File: config.mk
export PLATFORM = asap7
export DESIGN_NAME = micro_sequencer_flat
export DESIGN_NICKNAME = d
export VERILOG_FILES = /design/src/rtl/micro_sequencer_if.sv /design/src/rtl/micro_sequencer.sv /design/src/flat_wrapper.sv
export SDC_FILE = /design/constraint.sdc
export NUM_CORES = 1
export LEC_CHECK = 0
export BUFFER_PORTS_ARGS = -buffer_cell BUFx2_ASAP7_75t_R
export CORE_UTILIZATION = 25
export CORNER = TC
export CTS_CLUSTER_DIAMETER = 5
export DETAILED_ROUTE_END_ITERATION = 6
export PLACE_DENSITY = 0.48
export SLEW_MARGIN = 20
export SYNTH_ARGS = -nofsm -noshare
export SYNTH_HDL_FRONTEND = slang
export SYNTH_SLANG_ARGS = --single-unit
File: constraint.sdc
# times in ps, capacitances in fF
create_clock -name clk -period 290 [get_ports clk]
set_clock_uncertainty 15 [all_clocks]
set_input_delay 43.5 -clock clk [delete_from_list [all_inputs] [get_ports clk]]
set_output_delay 43.5 -clock clk [all_outputs]
set_load 2 [all_outputs]
File: src/rtl/micro_sequencer_if.sv
// Bus between the micro-sequencer and its control-unit neighbours.
// The master is the sequencer. The slave is the ROM/datapath side.
interface micro_sequencer_if #(
  parameter int ADDR_W = 5,
  parameter int CW_W   = 37,
  parameter int CNT_W  = 16
);
  logic [CW_W-1:0]   ctrl_word;
  logic [3:0]        opcode;
  logic              z_flag;
  logic              stall;
  logic              start;
  logic [ADDR_W-1:0] rom_addr;
  logic              halted;
  logic              illegal;
  logic [CNT_W-1:0]  instr_count;

  modport master (
    input  ctrl_word, opcode, z_flag, stall, start,
    output rom_addr, halted, illegal, instr_count
  );

  modport slave (
    output ctrl_word, opcode, z_flag, stall, start,
    input  rom_addr, halted, illegal, instr_count
  );
endinterface

File: src/rtl/micro_sequencer.sv
// Microprogram sequencer: owns the micro-PC and picks the next ROM address
// from the control word's mode/next fields, the opcode and the Z flag.
module micro_sequencer #(
  parameter int ADDR_W = 5,
  parameter int CW_W   = 37,
  parameter int CNT_W  = 16
) (
  input logic                clk,
  input logic                rst_n,
  micro_sequencer_if.master  bus
);

  typedef enum logic [1:0] {
    M_JUMP     = 2'b00,
    M_DISPATCH = 2'b01,
    M_INC      = 2'b10,
    M_HALT     = 2'b11
  } mode_e;

  typedef enum logic {
    S_RUN  = 1'b0,
    S_HALT = 1'b1
  } state_e;

  state_e            state;
  logic [ADDR_W-1:0] upc;
  logic              halted_q;
  logic              illegal_q;
  logic [CNT_W-1:0]  count_q;

  mode_e             mode;
  logic [ADDR_W-1:0] next_addr;
  logic [ADDR_W-1:0] disp_addr;
  logic              disp_stop;
  logic              disp_bad;

  assign mode      = mode_e'(bus.ctrl_word[6:5]);
  assign next_addr = bus.ctrl_word[ADDR_W-1:0];

  // The sequencer decodes only the low seven bits of the word.
  // The remaining bits drive the datapath.
  wire unused_cw_bits = ^bus.ctrl_word[CW_W-1:7];

  // NOTE: every output of this block gets a default before the case. If any
  // path left one of them unassigned, synthesis would infer a latch.
  always_comb begin
    disp_addr = '0;
    disp_stop = 1'b1;
    disp_bad  = 1'b1;
    unique case (bus.opcode)
      4'd0:  begin disp_addr = ADDR_W'(0);  disp_stop = 1'b0; disp_bad = 1'b0; end
      4'd1:  begin disp_addr = ADDR_W'(21); disp_stop = 1'b0; disp_bad = 1'b0; end
      4'd2:  begin disp_addr = ADDR_W'(24); disp_stop = 1'b0; disp_bad = 1'b0; end
      4'd3:  begin disp_addr = ADDR_W'(18); disp_stop = 1'b0; disp_bad = 1'b0; end
      4'd4:  begin
        disp_addr = bus.z_flag ? ADDR_W'(13) : ADDR_W'(10);
        disp_stop = 1'b0;
        disp_bad  = 1'b0;
      end
      4'd15: disp_bad = 1'b0;
      default: ;
    endcase
  end

  // NOTE: all state updates use non-blocking assignments. Every register
  // then sees the values from before the edge, regardless of statement order.
  always_ff @(posedge clk) begin
    if (!rst_n) begin
      state     <= S_RUN;
      upc       <= '0;
      halted_q  <= 1'b0;
      illegal_q <= 1'b0;
      count_q   <= '0;
    end else begin
      unique case (state)
        S_RUN: begin
          if (!bus.stall) begin
            unique case (mode)
              M_JUMP: upc <= next_addr;
              M_DISPATCH: begin
                count_q <= count_q + 1'b1;
                if (disp_stop) begin
                  upc       <= '0;
                  halted_q  <= 1'b1;
                  illegal_q <= disp_bad;
                  state     <= S_HALT;
                end else begin
                  upc <= disp_addr;
                end
              end
              M_INC: upc <= upc + 1'b1;
              M_HALT: begin
                halted_q <= 1'b1;
                state    <= S_HALT;
              end
            endcase
          end
        end
        S_HALT: begin
          // Stall is deliberately not checked here, so start always restarts the sequencer.
          if (bus.start) begin
            upc       <= '0;
            halted_q  <= 1'b0;
            illegal_q <= 1'b0;
            state     <= S_RUN;
          end
        end
      endcase
    end
  end

  assign bus.rom_addr    = upc;
  assign bus.halted      = halted_q;
  assign bus.illegal     = illegal_q;
  assign bus.instr_count = count_q;

endmodule

File: src/flat_wrapper.sv
// flat-port wrapper written by rule: the top's interface ports become plain ports
module micro_sequencer_flat 
#(
  parameter int ADDR_W = 5,
  parameter int CW_W   = 37,
  parameter int CNT_W  = 16
)
  (clk, rst_n, bus_ctrl_word, bus_opcode, bus_z_flag, bus_stall, bus_start, bus_rom_addr, bus_halted, bus_illegal, bus_instr_count);
  micro_sequencer_if #(.ADDR_W(ADDR_W), .CW_W(CW_W), .CNT_W(CNT_W)) bus_i ();
  input logic clk;
  input logic rst_n;
  input wire logic [$bits(bus_i.ctrl_word)-1:0] bus_ctrl_word;
  input wire logic [$bits(bus_i.opcode)-1:0] bus_opcode;
  input wire logic [$bits(bus_i.z_flag)-1:0] bus_z_flag;
  input wire logic [$bits(bus_i.stall)-1:0] bus_stall;
  input wire logic [$bits(bus_i.start)-1:0] bus_start;
  output wire logic [$bits(bus_i.rom_addr)-1:0] bus_rom_addr;
  output wire logic [$bits(bus_i.halted)-1:0] bus_halted;
  output wire logic [$bits(bus_i.illegal)-1:0] bus_illegal;
  output wire logic [$bits(bus_i.instr_count)-1:0] bus_instr_count;
  assign bus_i.ctrl_word = bus_ctrl_word;
  assign bus_i.opcode = bus_opcode;
  assign bus_i.z_flag = bus_z_flag;
  assign bus_i.stall = bus_stall;
  assign bus_i.start = bus_start;
  assign bus_rom_addr = bus_i.rom_addr;
  assign bus_halted = bus_i.halted;
  assign bus_illegal = bus_i.illegal;
  assign bus_instr_count = bus_i.instr_count;
  micro_sequencer #(.ADDR_W(ADDR_W), .CW_W(CW_W), .CNT_W(CNT_W)) u_core (.clk(clk), .rst_n(rst_n), .bus(bus_i));
endmodule
# After elaboration in Yosys (flattened, before gate mapping)
# Index checks and enable logic that the tools add are counted.
# word_totals
reg_bits	24
inputBits	46
out_inout_bits	23
# classes
n_reduce_logical	8
addsub	2
n_bitwise	2
mux	22
n_eq_ne	15
# op_table
op	count
5-bit one-hot mux with 4 select lines	1
16-bit by 1-bit adder with 16-bit output (second input constant)	1
5-bit two-way mux	3
5-bit one-hot mux with 3 select lines	1
1-bit two-way mux	10
1-bit one-hot mux with 2 select lines	5
5-bit one-hot mux with 2 select lines	1
4-bit by 2-bit == test with 1-bit output (second input constant)	2
2-bit inequality test (second input constant)	4
4-bit AND reduction	2
3-bit inequality test (second input constant)	2
3-bit AND reduction	2
6-bit OR reduction	1
5-bit by 1-bit adder with 5-bit output (second input constant)	1
5-bit OR reduction	1
2-bit == test (second input constant)	2
4-bit by 1-bit == test with 1-bit output (second input constant)	1
4-bit by 3-bit == test with 1-bit output (second input constant)	1
4-bit == test (second input constant)	1
4-bit logical NOT	1
4-bit inequality test (second input constant)	1
3-bit two-way mux	1
2-bit by 1-bit == test with 1-bit output (second input constant)	1
2-bit logical NOT	1
1-bit inverter	2

# Depth between registers and ports, before layout
# depth
depth_word	7
depth_mapped	6
depth_no_buf	5

# Worst setup path before layout
# No wires, ideal clock.
# synth_path
kind	register to register
startpoint	register u_core.state
endpoint	register u_core.count_q[8] (netlist: u_core.bus.instr_count[8])
path_buffers	1
arrival_ps	251.4
slack_ps	3.5
setup_ps	20.2
stages_incl_launch_ff	7
path_cell_list	DFFHQNx1 -> INVx1 -> OR5x1 -> BUFx6f -> OR3x2 -> NAND2x1 -> AND3x2
# synth_between
elab_chain_len	2
# synth_rtl
element	line	rtl
start, declared	micro_sequencer.sv:25	state_e state;
start signal, assigned	micro_sequencer.sv:69	state <= S_RUN;
start signal, assigned	micro_sequencer.sv:86	state <= S_HALT;
start signal, assigned	micro_sequencer.sv:94	state <= S_HALT;
1-bit inverter (no source line)	-	
3-bit AND reduction (no source line)	-	
end signal, assigned	micro_sequencer.sv:81	count_q <= count_q + 1'b1;
end, declared	micro_sequencer.sv:29	logic [CNT_W-1:0] count_q;
# Every way passes these cells.
# A chain may end at the register's enable or synchronous reset.

# Final worst setup path
# layout_path
startpoint	register u_core.count_q[0] (netlist: u_core.bus.instr_count[0])
endpoint	register u_core.count_q[12] (netlist: u_core.bus.instr_count[12])
# layout_between
elab_chain_len	1
# layout_rtl
element	line
16-bit by 1-bit adder with 16-bit output	micro_sequencer.sv:81
# Every way passes these cells.

==> results.md <==
* Status: complete, but fails checks
* Violated checks: negative setup slack
* Pin count of the biggest net entering global routing at 19
* Worst path slowest cell: DFFHQNx1
* Internal power at roughly 130 uW
* CTS tree: done
* Cts bufs inserted at 3
* CP max stage delay at between 60 and 70 ps
* Initial Util at about a quarter
* # nets final at approximately 280
* Final hold viol count at 0
* RSZ-0062 raised after global routing: yes
* Logic pwr share at 20.2%
* Syn Inst Count at between 150 and 200
* Leak at around 25 nW
* Worst Path Required at 314 ps
* Crit-path cells: OR2x2, OR5x1, BUFx3, OR3x2, OAI21x1, OA211x2
* Core area at roughly 80 um^2
* Yosys top cell area share at between 30 and 40%
* Vias in the first global route at ~1,700
* Synth area leader: DFFHQNx1
* Power per Cell Area at roughly 7000 mW/mm^2
* Layout area overhead at 31.3%
* Simple-Gate Fraction of Synth Area at a little under a third
* Iter 0 DRT Violations at 38
* H-tree depth at 1
* Setup WS post-layout at -1.47 ps
* Complex-gate fraction of the synthesized area at a little under a fifth
* Netlist cell types at 29
* Net Sw Frac at around 28%
* Top Ports at 69
* Drt via density at 5.68
* CTS sink cnt at 24
* Xor-xnor portion of the synthesized cell area at about 6.5%
* WL final at around 450 um
* Die Width at 11.0 um
* Post-layout minimum cycle time at approximately 300 ps
* Post-synth top cells: 33 x INVx1, 24 x DFFHQNx1, 14 x AND3x1
* Post-Route Setup TNS at -2.90 ps
* Adder-Cell Fraction of Synth Area at 0%
* Synth warn at 1
* Max-Cap Viols at 0
* Total Die Area at roughly 120 um^2
* Worst-path fanout max at 6
* Most common cell in the netlist: INVx1
* CP endpoint kind: flip-flop
* Worst-skew pair later-pin latency at between 50 and 60 ps
* Hold WS at roughly 4.3 ps
* ANT nets after route at 0
* Post-CTS Resized at 0
* HP Class: input pin to flip-flop
* Synth top area cells: DFFHQNx1 34%, INVx1 7.1%, AND3x1 6.0%, AO21x1 5.6%, AND2x2 5.2%
* DRT M2 WL at 191 um
* Max-slew headroom at a little under nine tenths
* CTS Root Buffer Type: BUFx2
* 1st-pass router iterations at 2
* Worst Path Arrival at 316 ps
* Hold Path Stages at 3
* Avg WL per Cell at around 1.5 um
* Fmax at 3.43 GHz
* Largest family of logic cells by synthesized area: simple AND/OR/NAND/NOR gates
* Port Buf Inserts at 38
* Critical Path Start Type: flip-flop
* DRC at 0
* Row count at 33
* Fill cells at between 300 and 400
* Fin. max-slew vios at 0
* Register bit count reported by yosys at 24
* Top delay family on crit path: simple AND/OR/NAND/NOR gates
* Syn nets at 220
* Final Wtd Congestion at 0.518
* Final period util at 101%
* CTS clk-pin slew, worst paths at approximately 45 ps
* Sw Pwr at a little over 50 uW
* Clk pwr share at approximately a quarter
* Share of layout cells above drive strength 1 at 41.4%
* Max clock buf depth at 2
* Buf/Inv on CP at 1
* First-pass GRT wire length at 733 um
* Critical path class: flip-flop to flip-flop
* Crit. path cell count at 6
* # setup viols final at 2
* Worst reg2reg path depth at 6
* Vias post-DR at between 1,500 and 2,000
* Mapped cell area at around 20 um^2
* Synth Flop Type: DFFHQNx1
* Worst Tran Pin Value at between 40 and 50 ps
* Wire length on M4 at 38 um
* Asr flop ratio synth at 0%
* Worst IR Drop VDD at approximately 1700 uV
* Flop pwr share at 55.8%
* Grt total ovfl at 0
* Ant. Diodes at 0
* Synth Area per Inst at ~0.12 um^2
* DP HPWL at around 360 um
* Register area share after synthesis at ~34%
* Total Routing Usage GR at 4.57%
* Die outline height at between 10 and 15 um
* M3 routed WL at about 200 um
state kept, by name (all words and copies together), names as in the netlist:
signal and flops:
u_core.state 1, u_core.bus.illegal 1, u_core.bus.instr_count 16, u_core.bus.halted 1
u_core.bus.rom_addr 5
worst min-delay path, stage by stage:
cell and delay (ps):
BUFx2 17, NOR2x1 9, OA21x2 22
final cells by class:
| cell class | instances | area, um^2 | area share (%) |
|---|---|---|---|
| Clock inverter | 1 | 0.0729 | 0.273 |
| Clock buffer | 3 | 0.219 | 0.819 |
| Multi-Input combinational cell | 112 | 11.5 | 42.9 |
| Tap cell | 66 | 1.92 | 7.21 |
| Sequential cell | 24 | 7.00 | 26.2 |
| Timing Repair Buffer | 58 | 4.52 | 16.9 |
| Inverter | 34 | 1.50 | 5.63 |
path summary, 6_finish.rpt:
kind	startpoint	to	slack [ps]
max	u_core.bus.instr_count[0]	u_core.bus.instr_count[12]	-1
min	bus_start	u_core.state	4
max reg2reg	u_core.bus.instr_count[0]	u_core.bus.instr_count[12]	-1
min reg2reg	u_core.bus.instr_count[7]	u_core.bus.instr_count[7]	53
cell usage in the layout (no fill, tap or decap), types with 4 or more instances in the layout:
cell	netlist	final
AND2x2	12	12
AND3x1	14	14
AND4x1	4	4
AO21x1	13	13
BUFx2	3	41
BUFx3	0	20
DFFHQNx1	24	24
INVx1	33	33
NAND2x1	7	7
OA211x2	4	4
OA21x2	5	5
OAI21x1	6	6
OR3x1	12	12
OR4x1	6	6
OR5x1	4	4
timing repair:
action | in CTS | in global routing
setup endpoints to repair | 2 | 4
setup buffers | 3 | 2
pin swaps | 2 | 5
hold buffers | 0 | 0
power groups by stage:
stage	registers (mW)	logic, mW	clock network (mW)
floorplan	0.107	0.0242	0
global placement	0.107	0.0374	0
detailed placement	0.107	0.0373	0
CTS	0.102	0.0374	0.0459
global route	0.102	0.0391	0.0479
finish	0.102	0.0371	0.0440
cell families after synthesis:
| group | count (synthesis) |
|---|---|
| AO/OA/AOI/OAI | 35 |
| XOR/XNOR | 8 |
| AND/OR/NAND/NOR | 69 |
| flip-flops | 24 |
| buffers and inverters | 38 |
per-stage QoR:
stage          instance area (um^2)  power (mW)  setup slack [ps]  cells  util (%)
2_1_floorplan                  20.3       0.131              3.47    174         -
3_3_place_gp                   26.0       0.144             -9.68    289      32.5
3_5_place_dp                   26.0       0.144             -8.48    289      32.5
4_1_cts                        26.5       0.185             -1.99    296      33.2
5_1_grt                        26.7       0.189             -9.84    298      33.4
6_report                       26.7       0.183             -1.47    298      33.4
routing by layer:
metal	global-route usage [%]	part of all wire, %	vias up
M2	10.3	43	884
M6	0	0	0
M7	0	0	-
M4	1.64	8.5	19
M1	-	-	713
M5	1.91	4.3	0
M3	8.56	44	76
(Power assumes the default switching activity.)
